==> config.mk <==
export PLATFORM = asap7
export DESIGN_NAME = calc_share_arbiter_flat
export DESIGN_NICKNAME = d
export VERILOG_FILES = /design/src/rtl/calc_share_arbiter_if.sv /design/src/rtl/calc_share_arbiter.sv /design/src/flat_wrapper.sv
export SDC_FILE = /design/constraint.sdc
export NUM_CORES = 1
export LEC_CHECK = 0
export BUFFER_PORTS_ARGS = -buffer_cell BUFx3_ASAP7_75t_R
export CAP_MARGIN = 20
export CORE_ASPECT_RATIO = 0.5
export CORE_MARGIN = 1
export CORE_UTILIZATION = 40
export CORNER = TC
export CTS_CLUSTER_DIAMETER = 15
export DETAILED_ROUTE_END_ITERATION = 8
export PLACE_DENSITY_LB_ADDON = 0.05
export SETUP_SLACK_MARGIN = 40.0
export SLEW_MARGIN = 20
export SYNTH_ARGS = -nofsm -noshare
export SYNTH_HDL_FRONTEND = slang
export SYNTH_SLANG_ARGS = --single-unit
==> constraint.sdc <==
# times in ps, capacitances in fF
create_clock -name clk -period 255 [get_ports clk]
set_input_delay 12.75 -clock clk [delete_from_list [all_inputs] [get_ports clk]]
set_output_delay 12.75 -clock clk [all_outputs]
set_load 1 [all_outputs]
==> src/rtl/calc_share_arbiter_if.sv <==
// Requester, response and engine-side signals of the shared calculation engine arbiter.
// master = client/engine environment, slave = arbiter.
interface calc_share_arbiter_if #(
    parameter int NUM_OPS = 4
);
    logic                   a_req_valid;
    logic                   a_req_ready;
    logic [1:0]             a_mode;
    logic [NUM_OPS*4-1:0]   a_ops;

    logic                   b_req_valid;
    logic                   b_req_ready;
    logic [1:0]             b_mode;
    logic [NUM_OPS*4-1:0]   b_ops;

    logic                   eng_in_valid;
    logic [3:0]             eng_in_number;
    logic [1:0]             eng_mode;
    logic                   eng_out_valid;
    logic signed [5:0]      eng_out_result;

    logic                   a_rsp_valid;
    logic                   b_rsp_valid;
    logic signed [5:0]      rsp_result;
    logic                   rsp_timeout;
    logic                   busy;

    modport master (
        output a_req_valid, a_mode, a_ops,
        output b_req_valid, b_mode, b_ops,
        output eng_out_valid, eng_out_result,
        input  a_req_ready, b_req_ready,
        input  eng_in_valid, eng_in_number, eng_mode,
        input  a_rsp_valid, b_rsp_valid,
        input  rsp_result, rsp_timeout, busy
    );

    modport slave (
        input  a_req_valid, a_mode, a_ops,
        input  b_req_valid, b_mode, b_ops,
        input  eng_out_valid, eng_out_result,
        output a_req_ready, b_req_ready,
        output eng_in_valid, eng_in_number, eng_mode,
        output a_rsp_valid, b_rsp_valid,
        output rsp_result, rsp_timeout, busy
    );
endinterface

==> src/rtl/calc_share_arbiter.sv <==
// Round-robin share of one serial calculation engine between requesters A and B:
// grant, stream operands one nibble per cycle, wait (with timeout), return result.
module calc_share_arbiter #(
    parameter int NUM_OPS = 4,
    parameter int TIMEOUT = 64,
    parameter int CNT_W   = 7
) (
    input  logic                 clk,
    input  logic                 rst_n,
    calc_share_arbiter_if.slave  bus
);
    localparam int OPS_W = NUM_OPS * 4;
    localparam logic [CNT_W-1:0] LAST_OP   = CNT_W'(NUM_OPS - 1);
    localparam logic [CNT_W-1:0] LAST_WAIT = CNT_W'(TIMEOUT - 1);

    typedef enum logic [1:0] {
        IDLE,
        SEND,
        WAIT,
        RESP
    } state_t;

    state_t            state;
    logic [CNT_W-1:0]  cnt;
    logic [OPS_W-1:0]  ops_q;
    logic              last_b;
    logic              owner_b;

    logic              in_valid_q;
    logic [3:0]        in_number_q;
    logic [1:0]        mode_q;
    logic              a_rsp_q;
    logic              b_rsp_q;
    logic signed [5:0] result_q;
    logic              timeout_q;

    logic              grant_a;
    logic              grant_b;
    logic [OPS_W-1:0]  sel_ops;
    logic [1:0]        sel_mode;

    // On a tie the requester that was not served last wins.
    always_comb begin
        grant_a = 1'b0;
        grant_b = 1'b0;
        if (state == IDLE) begin
            unique case (1'b1)
                bus.a_req_valid && bus.b_req_valid: begin
                    grant_a = last_b;
                    grant_b = !last_b;
                end
                bus.a_req_valid && !bus.b_req_valid: grant_a = 1'b1;
                !bus.a_req_valid && bus.b_req_valid: grant_b = 1'b1;
                default: ;
            endcase
        end
    end

    assign sel_ops  = grant_b ? bus.b_ops : bus.a_ops;
    assign sel_mode = grant_b ? bus.b_mode : bus.a_mode;

    always_ff @(posedge clk or negedge rst_n) begin
        if (!rst_n) begin
            state       <= IDLE;
            cnt         <= '0;
            ops_q       <= '0;
            last_b      <= 1'b1;
            owner_b     <= 1'b0;
            in_valid_q  <= 1'b0;
            in_number_q <= '0;
            mode_q      <= '0;
            a_rsp_q     <= 1'b0;
            b_rsp_q     <= 1'b0;
            result_q    <= '0;
            timeout_q   <= 1'b0;
        end else begin
            a_rsp_q <= 1'b0;
            b_rsp_q <= 1'b0;
            unique case (state)
                IDLE: begin
                    if (grant_a || grant_b) begin
                        owner_b     <= grant_b;
                        last_b      <= grant_b;
                        in_valid_q  <= 1'b1;
                        in_number_q <= sel_ops[3:0];
                        ops_q       <= sel_ops >> 4;
                        mode_q      <= sel_mode;
                        cnt         <= '0;
                        state       <= SEND;
                    end
                end
                SEND: begin
                    if (cnt == LAST_OP) begin
                        in_valid_q  <= 1'b0;
                        in_number_q <= '0;
                        mode_q      <= '0;
                        cnt         <= '0;
                        state       <= WAIT;
                    end else begin
                        in_number_q <= ops_q[3:0];
                        ops_q       <= ops_q >> 4;
                        cnt         <= cnt + 1'b1;
                    end
                end
                WAIT: begin
                    // A result arriving on the last allowed cycle still wins.
                    if (bus.eng_out_valid) begin
                        result_q  <= bus.eng_out_result;
                        timeout_q <= 1'b0;
                        a_rsp_q   <= !owner_b;
                        b_rsp_q   <= owner_b;
                        state     <= RESP;
                    end else if (cnt == LAST_WAIT) begin
                        result_q  <= '0;
                        timeout_q <= 1'b1;
                        a_rsp_q   <= !owner_b;
                        b_rsp_q   <= owner_b;
                        state     <= RESP;
                    end else begin
                        cnt <= cnt + 1'b1;
                    end
                end
                RESP: state <= IDLE;
                default: state <= IDLE;
            endcase
        end
    end

    assign bus.a_req_ready   = grant_a;
    assign bus.b_req_ready   = grant_b;
    assign bus.eng_in_valid  = in_valid_q;
    assign bus.eng_in_number = in_number_q;
    assign bus.eng_mode      = mode_q;
    assign bus.a_rsp_valid   = a_rsp_q;
    assign bus.b_rsp_valid   = b_rsp_q;
    assign bus.rsp_result    = result_q;
    assign bus.rsp_timeout   = timeout_q;
    assign bus.busy          = (state != IDLE);
endmodule
==> src/flat_wrapper.sv <==
// flat-port wrapper written by rule: the top's interface ports become plain ports
module calc_share_arbiter_flat 
#(
    parameter int NUM_OPS = 4,
    parameter int TIMEOUT = 64,
    parameter int CNT_W   = 7
)
  (clk, rst_n, bus_a_req_valid, bus_a_mode, bus_a_ops, bus_b_req_valid, bus_b_mode, bus_b_ops, bus_eng_out_valid, bus_eng_out_result, bus_a_req_ready, bus_b_req_ready, bus_eng_in_valid, bus_eng_in_number, bus_eng_mode, bus_a_rsp_valid, bus_b_rsp_valid, bus_rsp_result, bus_rsp_timeout, bus_busy);
  calc_share_arbiter_if #(.NUM_OPS(NUM_OPS)) bus_i ();
  input  logic clk;
  input  logic rst_n;
  input wire logic [$bits(bus_i.a_req_valid)-1:0] bus_a_req_valid;
  input wire logic [$bits(bus_i.a_mode)-1:0] bus_a_mode;
  input wire logic [$bits(bus_i.a_ops)-1:0] bus_a_ops;
  input wire logic [$bits(bus_i.b_req_valid)-1:0] bus_b_req_valid;
  input wire logic [$bits(bus_i.b_mode)-1:0] bus_b_mode;
  input wire logic [$bits(bus_i.b_ops)-1:0] bus_b_ops;
  input wire logic [$bits(bus_i.eng_out_valid)-1:0] bus_eng_out_valid;
  input wire logic [$bits(bus_i.eng_out_result)-1:0] bus_eng_out_result;
  output wire logic [$bits(bus_i.a_req_ready)-1:0] bus_a_req_ready;
  output wire logic [$bits(bus_i.b_req_ready)-1:0] bus_b_req_ready;
  output wire logic [$bits(bus_i.eng_in_valid)-1:0] bus_eng_in_valid;
  output wire logic [$bits(bus_i.eng_in_number)-1:0] bus_eng_in_number;
  output wire logic [$bits(bus_i.eng_mode)-1:0] bus_eng_mode;
  output wire logic [$bits(bus_i.a_rsp_valid)-1:0] bus_a_rsp_valid;
  output wire logic [$bits(bus_i.b_rsp_valid)-1:0] bus_b_rsp_valid;
  output wire logic [$bits(bus_i.rsp_result)-1:0] bus_rsp_result;
  output wire logic [$bits(bus_i.rsp_timeout)-1:0] bus_rsp_timeout;
  output wire logic [$bits(bus_i.busy)-1:0] bus_busy;
  assign bus_i.a_req_valid = bus_a_req_valid;
  assign bus_i.a_mode = bus_a_mode;
  assign bus_i.a_ops = bus_a_ops;
  assign bus_i.b_req_valid = bus_b_req_valid;
  assign bus_i.b_mode = bus_b_mode;
  assign bus_i.b_ops = bus_b_ops;
  assign bus_i.eng_out_valid = bus_eng_out_valid;
  assign bus_i.eng_out_result = bus_eng_out_result;
  assign bus_a_req_ready = bus_i.a_req_ready;
  assign bus_b_req_ready = bus_i.b_req_ready;
  assign bus_eng_in_valid = bus_i.eng_in_valid;
  assign bus_eng_in_number = bus_i.eng_in_number;
  assign bus_eng_mode = bus_i.eng_mode;
  assign bus_a_rsp_valid = bus_i.a_rsp_valid;
  assign bus_b_rsp_valid = bus_i.b_rsp_valid;
  assign bus_rsp_result = bus_i.rsp_result;
  assign bus_rsp_timeout = bus_i.rsp_timeout;
  assign bus_busy = bus_i.busy;
  calc_share_arbiter #(.NUM_OPS(NUM_OPS), .TIMEOUT(TIMEOUT), .CNT_W(CNT_W)) u_core (.clk(clk), .rst_n(rst_n), .bus(bus_i));
endmodule
# After elaboration in Yosys (flattened, before gate mapping)
# Index checks and enable logic that the tools add are counted.
# classes
reduce_logical	20
muxes	38
add_sub_neg	1
n_eq_ne	11
# op_table
cell	count
2-to-1 mux 16 bit	3
case mux 16 bit (2 select lines)	1
2-to-1 mux 7 bit	4
case mux 7 bit (3 select lines)	1
2-to-1 mux 2 bit	7
2-to-1 mux 1 bit	12
2-to-1 mux 6 bit	2
AND reduction 3 bit	3
2-to-1 mux 4 bit	2
inequality test 2 bit (second input constant)	4
case mux 2 bit (4 select lines)	1
case mux 4 bit (2 select lines)	1
adder 7 x 1 -> 7 bit (second input constant)	1
== test 7 x 2 -> 1 bit (second input constant)	1
== test 7 x 6 -> 1 bit (second input constant)	1
case mux 1 bit (2 select lines)	3
AND reduction 2 bit	3
nonzero test 2 bit	3
== test 2 bit (second input constant)	2
logical NOT 1 bit	4
case mux 2 bit (2 select lines)	1
AND reduction 4 bit	1
logical AND 1 bit	3
inequality test 3 x 2 -> 1 bit (second input constant)	1
other kinds (5)	5
# word_totals
in_bits	47
out_inout_bits	19
word_cells	82
register_bits	43

# Longest topological paths before layout
# Gate-level depths: netlist of the first run.
# depth
word_depth	7
ltp_mapped	9
mapped_depth_nobuf	7

# Worst setup path after synthesis of the first run
# No wires, ideal clock.
# synth_path
path_kind	reg2reg
start	register u_core.state[0]
end	register u_core.cnt[5]
setup_ps	28.5
n_path_buf	2
slack_ps	-25.7
arrival_ps	252.2
path_stages_with_launch	8
required_ps	226.5
cell_sequence	DFFASRHQNx1 > INVx1 > OA21x2 > BUFx2 > AOI21x1 > OR2x2 > BUFx2 > OAI22x1
# synth_via
elab_chain_cells	5
word_cells_on_any_way	12
classes_between	eq/ne (5); mux (3); reduce/logical (4)
# synth_rtl
element	line_no	source
from (decl)	calc_share_arbiter.sv:23	state_t state;
from (signal assigned)	calc_share_arbiter.sv:64	state <= IDLE;
from (signal assigned)	calc_share_arbiter.sv:89	state <= SEND;
from (signal assigned)	calc_share_arbiter.sv:98	state <= WAIT;
logical NOT 2 bit	calc_share_arbiter.sv:46, calc_share_arbiter.sv:79	
2-to-1 mux 1 bit	calc_share_arbiter.sv:46	if (state == IDLE) begin
logical OR 1 bit	calc_share_arbiter.sv:81	if (grant_a || grant_b) begin
inequality test 2 bit (no source line)	--	
AND reduction 4 bit (no source line)	--	
to (signal assigned)	calc_share_arbiter.sv:102	cnt <= cnt + 1'b1;
to (signal assigned)	calc_share_arbiter.sv:120	cnt <= cnt + 1'b1;
to (decl)	calc_share_arbiter.sv:24	logic [CNT_W-1:0] cnt;
# Several ways; a longest one is shown, not always the timed one.
# A chain may end at the register's enable or synchronous reset.

# Worst setup path after layout of the first run
# layout_path
start	register u_core.state[0]
end	register u_core.ops_q[2]
# layout_via
elab_chain_cells	5
word_cells_on_any_way	12
classes_between	eq/ne (3); mux (5); reduce/logical (4)
# layout_rtl
element	line_no	source
logical NOT 2 bit	calc_share_arbiter.sv:46, calc_share_arbiter.sv:79	
2-to-1 mux 1 bit	calc_share_arbiter.sv:46	
2-to-1 mux 16 bit or logical OR 1 bit (tied branches)	calc_share_arbiter.sv:59, calc_share_arbiter.sv:81	
2-to-1 mux 16 bit or inequality test 2 bit (tied branches)	--	
case mux 16 bit (2 select lines) or AND reduction 3 bit (tied branches)	--	
to (signal assigned)	calc_share_arbiter.sv:86	ops_q <= sel_ops >> 4;
to (signal assigned)	calc_share_arbiter.sv:101	ops_q <= ops_q >> 4;
to (decl)	calc_share_arbiter.sv:25	logic [OPS_W-1:0] ops_q;
# Several ways; a longest one is shown, not always the timed one. The select of a mux whose other input is x is not followed.

==> impl_metrics.json, run 1 <==
{
  "cts_buffer_depth": 2,
  "io_buffer_count": 65,
  "start_util": 0.416,
  "antennaDiodeCount": 0,
  "cts.sinks": 39,
  "ys_seq_elements": 39,
  "route.detailed.drc": 0,
  "path_class": "reg2reg",
  "clk_pin_slew_worst_paths_ps": 24,
  "avgSynthCellArea_um2": 0.142,
  "arrival_ps": 294,
  "rows": 23,
  "clockRootBuffer": "BUFx4",
  "vias": 2842,
  "leakage_uw": 0.0403,
  "min_path_type": "in2reg",
  "firstDrtPassIters": 3,
  "place_hpwl_um": 550,
  "synthToLayoutAreaGrowth_pct": 52.0,
  "maxCapViolCount": 0,
  "startpoint_type": "flop",
  "die-area_um2": 125,
  "slew_headroom": 0.446,
  "status": "complete, but fails checks",
  "cpMaxStageDelayCell": "DFFASRHQNx1",
  "yosysWarningCount": 1,
  "worst_hold_slack_ps": 2.94,
  "io_pins": 66,
  "die_y_um": 8.43,
  "async_flop_share": 1.00,
  "multi_input_area_um2": 16.5,
  "violations": "setup timing",
  "drt-total-wl_um": 791,
  "drive_above_1_share": 0.523,
  "final_common_cell": "BUFx3",
  "seqCellArea_um2": 14.8,
  "hold_violations": 0,
  "max_freq_ghz": 3.91,
  "critPathCaptureType": "flop",
  "viasPerCell": 6.14,
  "grt_remaining_overflow": 0,
  "ir_drop_mv": 9.41,
  "fillCellCount": 427,
  "syn_inst": 233,
  "drt_iter0_markers": 26,
  "cts_buffers": 5,
  "nets": 463,
  "grt_pass1_wl_um": 1270,
  "synth_cell_type_count": 30,
  "grt_start_max_net_pins": 39,
  "track_usage": 0.0809,
  "skew_ps": 3.65,
  "routabilityCongestion": 0.534,
  "grt_pass1_vias": 2801,
  "setup_ws_ps": -0.519,
  "postRouteAntennaNets": 0,
  "final_cell_mix": "BUFx3 (90), BUFx2 (48), DFFASRHQNx1 (39), TIEHIx1 (39), INVx1 (34)",
  "cp.required_ps": 294,
  "max_stage_delay_ps": 72,
  "ys.flop_type": "DFFASRHQNx1",
  "synth_seq_area_share": 0.448,
  "critPathMaxFanout": 13,
  "cp_cell_sequence": "AND2x4 -> INVx4 -> AO211x2 -> BUFx6f -> NAND2x1 -> OA211x2 -> OAI22x1",
  "utilization": 0.631,
  "worstMarginPinSlew_ps": 177,
  "coreArea_um2": 79.5,
  "die_x_um": 14.8,
  "rsz0062_at_grt": "yes",
  "period_share": 1.00,
  "setup_viol": 2,
  "min_period_ps": 256,
  "synth_area_um2": 33.0,
  "maxSlewViolCount": 0,
  "clock_latency_ps": 57,
  "wire_per_inst_um": 1.71,
  "htree_levels": 2,
  "setup_tns_ps": -0.737,
  "cts_tree": "built",
  "power_density_mw_per_mm2": 24500
}
==> synth_stat cells, types with 3 or more instances <==
| library cell | number | area (um2) |
|---|---|---|
| AND2x2 | 9 | 0.787 |
| AO21x1 | 21 | 1.84 |
| AO32x1 | 10 | 1.17 |
| AOI22x1 | 5 | 0.729 |
| BUFx2 | 6 | 0.437 |
| BUFx3 | 3 | 0.262 |
| DFFASRHQNx1 | 39 | 14.8 |
| INVx1 | 37 | 1.62 |
| NAND2x1 | 26 | 2.27 |
| NOR2x1 | 6 | 0.525 |
| OA211x2 | 11 | 1.28 |
| OA21x2 | 15 | 1.53 |
| OAI21x1 | 6 | 0.700 |
| OAI22x1 | 13 | 1.90 |
| OR2x2 | 6 | 0.525 |
| OR3x1 | 3 | 0.262 |
==> report_power, final <==
part	switching (uW)	total, uW	internal, uW
combinational	360	775	416
clock	62.8	129	66.5
sequential	48.1	327	279
==> critical path, delay by kind of cell, from the launching register on <==
kind / cells / cell delay (ps)
AOI/OAI and AO/OA: 3 / 86
DFF: 1 / 72
and+or+nand+nor: 2 / 39
buffers and inverters: 2 / 36
==> path summary, 6_finish.rpt <==
check	slack, ps	cells after the start	end	from
max in group asynchronous	168	5	u_core.bus.rsp_result[3]	rst_n
min in group asynchronous	7	5	u_core.last_b	rst_n
min reg2reg	56	1	u_core.last_b	u_core.last_b
min	3	4	u_core.bus.rsp_timeout	bus_eng_out_valid
max reg2reg	-0.5	7	u_core.ops_q[2]	u_core.state[0]
max	-0.5	7	u_core.ops_q[2]	u_core.state[0]
==> state kept, by name, summed over array words and instances (netlist names) <==
signal and flops:
u_core.ops_q 12, u_core.cnt 7, u_core.bus.rsp_result 6, u_core.bus.eng_in_number 4
u_core.bus.eng_mode 2, u_core.state 2, u_core.bus.a_rsp_valid 1, u_core.bus.b_rsp_valid 1
u_core.bus.eng_in_valid 1, u_core.bus.rsp_timeout 1, u_core.last_b 1, u_core.owner_b 1
==> area by class of cell <==
cell class              count  share of cell area
tie cells                  39              0.0340
well taps                  46              0.0267
clock inverters             1             0.00145
multi-input cells         143               0.329
flip-flops and latches     39               0.295
clock buffers               7              0.0177
inverters                  39              0.0375
repair buffers            149               0.259
==> timing repair <==
| action | CTS | global route |
|---|---|---|
| pin swaps | 16 | 7 |
| gates resized for setup | 18 | 14 |
| setup buffers | 11 | 4 |
| hold endpoints to repair | 62 | 0 |
| cloned | 0 | 2 |
| hold buffers | 48 | 0 |
| endpoints found under the setup margin | 39 | 39 |
==> metal layers <==
layer | wire length, um | GRT usage | vias up
M7 | 0 | 0 | -
M4 | 75 | 0.0344 | 41
M1 | - | - | 1121
M5 | 37 | 0.0253 | 0
M3 | 368 | 0.162 | 164
M6 | 0 | 0 | 0
M2 | 310 | 0.174 | 1516
==> kinds of logic (layout without fill, tap and decap cells) <==
| logic type | after synthesis | after routing | share of synthesized area |
|---|---|---|---|
| AOI/OAI and AO/OA | 85 | 85 | 0.298 |
| and+or+nand+nor | 56 | 58 | 0.153 |
| other | 1 | 39 | 0.00132 |
| DFF | 39 | 39 | 0.448 |
| buffers and inverters | 52 | 196 | 0.0993 |
==> per-stage QoR <==
step           instance area [um2]  instances  worst slack (ps)  power, uW
2_1_floorplan                 35.1        271             -17.1        835
3_3_place_gp                  42.6        390            -0.686        975
3_5_place_dp                  42.6        390             -5.83        981
4_1_cts                       49.0        457              1.70       1180
5_1_grt                       50.2        463             -5.67       1280
6_report                      50.2        463            -0.519       1230
(Power assumes the default switching activity.)
==> inputs of run 2 (changes only) <==
CORE_UTILIZATION = 45   (was 40)
clock period = 250 ps   (was 255 ps; I/O delays follow)
==> run 2 against run 1 <==
Effect of this change: the flow still finishes with violations (setup timing); count of clock-buffer cells in the layout did not move; first-iteration DRC count rose by 100%; flip-flop and latch count did not move; clock power barely moved; combinational power fell by 1%; sequential share of layout area rose by 0.077 points; non-clock buffer count rose by 5; cell area fell by 0.26%; critical path depth fell by 1; die area fell by 9.1%.
==> impl_metrics.json, run 2 (synthesized netlist as in run 1, its figures left out) <==
{
  "status": "complete, but fails checks",
  "violations": "setup timing",
  "ff2ff_path_depth": 6,
  "wire_per_inst_um": 1.70,
  "cts_buffers": 5,
  "startpoint": "u_core.state[0]",
  "critPathCaptureType": "flop",
  "grt_remaining_overflow": 0,
  "grt_pass1_wl_um": 1260,
  "final_cell_mix": "BUFx3 (94), BUFx2 (51), DFFASRHQNx1 (39), TIEHIx1 (39), INVx1 (35)",
  "rows": 22,
  "cts_tree": "built",
  "seqCellArea_um2": 14.8,
  "route.detailed.drc": 0,
  "rsz0062_at_grt": "yes",
  "viasPerCell": 6.17,
  "regMostFlops": "u_core.ops_q",
  "drive_above_1_share": 0.523,
  "largest_reg_flops": 12,
  "r2r_slack_ps": -2,
  "vias": 2869,
  "cts.sinks": 39,
  "track_usage": 0.0861,
  "multi_input_area_um2": 16.2,
  "worst_hold_slack_ps": 4.87,
  "io_buffer_count": 65,
  "die_x_um": 14.1,
  "max_freq_ghz": 3.96,
  "io_pins": 66,
  "skew_ps": 2.93,
  "drt_iter0_markers": 53,
  "path_class": "reg2reg",
  "cts_buffer_depth": 2,
  "cp.required_ps": 290,
  "final_common_cell": "BUFx3",
  "min_path_type": "in2async",
  "grt_pass1_vias": 2815,
  "place_hpwl_um": 530,
  "period_share": 1.01,
  "nets": 467,
  "endpoint": "u_core.cnt[2]",
  "maxCapViolCount": 0,
  "postRouteAntennaNets": 0,
  "worst_r2r_endpoint": "u_core.cnt[2]",
  "hold_violations": 0,
  "firstDrtPassIters": 3,
  "antennaDiodeCount": 0,
  "min_period_ps": 252,
  "worstMarginPinSlew_ps": 170,
  "drt-total-wl_um": 790,
  "start_util": 0.462,
  "synthToLayoutAreaGrowth_pct": 51.6,
  "die-area_um2": 114,
  "die_y_um": 8.06,
  "r2r_start": "u_core.state[0]",
  "slew_headroom": 0.470,
  "setup_viol": 11,
  "setup_ws_ps": -2.27,
  "coreArea_um2": 71.5,
  "routabilityCongestion": 0.524,
  "maxSlewViolCount": 0,
  "fillCellCount": 363,
  "arrival_ps": 292,
  "htree_levels": 2,
  "critPathMaxFanout": 6,
  "ir_drop_mv": 9.15,
  "clockRootBuffer": "BUFx4",
  "power_density_mw_per_mm2": 24500,
  "utilization": 0.700,
  "clock_latency_ps": 56,
  "leakage_uw": 0.0401,
  "grt_start_max_net_pins": 39,
  "startpoint_type": "flop",
  "clk_pin_slew_worst_paths_ps": 24
}
-- run 2: power breakdown --
part | leakage [uW] | internal, uW | switching, uW
sequential | 0.00647 | 285 | 48.3
combinational | 0.0324 | 403 | 360
clock | 0.00122 | 67.9 | 63.5
total | 0.0401 | 756 | 472
-- run 2: worst max-delay path, cell delays in order (launching register included) --
cell	delay [ps]
DFFASRHQNx1	67
BUFx3	29
OA211x2	42
OA21x2	29
AO21x2	32
OA22x2	29
OAI21x1	8
-- run 2: how the worst min path moves through the flow --
stage                 startpoint                endpoint  slack (ps)  cells after the start
2_1_floorplan              rst_n           u_core.last_b         -14                      0
5_1_grt                    rst_n           u_core.last_b           4                      5
3_3_place_gp   bus_eng_out_valid  u_core.bus.rsp_timeout          32                      2
3_5_place_dp   bus_eng_out_valid  u_core.bus.rsp_timeout          32                      2
6_report                   rst_n           u_core.last_b           5                      5
4_1_cts                    rst_n           u_core.last_b           4                      5
-- run 2: metrics by stage --
step / setup TNS (ps) / instances / setup WS (ps) / area [um2] / total power [uW]
global route: -162 / 465 / -10.8 / 50.1 / 1270
CTS: -0.906 / 460 / -0.539 / 49.2 / 1200
detailed placement: -38.7 / 391 / -6.10 / 42.9 / 1010
floorplan: -240 / 271 / -22.1 / 35.1 / 852
global placement: -15.6 / 391 / -3.17 / 42.9 / 1010
finish: -9.50 / 465 / -2.27 / 50.1 / 1230
-- run 2: layout make-up --
cell class,instances,share of cell area
multi-input combinational,142,0.324
inverter,39,0.0370
clock buffer,7,0.0178
clock inverter,1,0.00146
tie,39,0.0341
timing repair buffer,154,0.264
tap,44,0.0256
sequential,39,0.295
-- run 2: per-layer routing --
metal,global-route usage,vias to the layer above,wire length [um]
M6,0,0,0
M3,0.176,154,383
M2,0.186,1545,297
M7,0,-,0
M1,-,1128,-
M4,0.0308,42,70
M5,0.0282,0,39
-- run 2: what timing repair did --
action	in CTS	in global routing
setup buffers	8	5
hold buffers	50	0
pin swaps	30	10
resized for setup	16	7
endpoints found under the hold margin	64	0
gates cloned	3	0
setup endpoints to repair	39	41
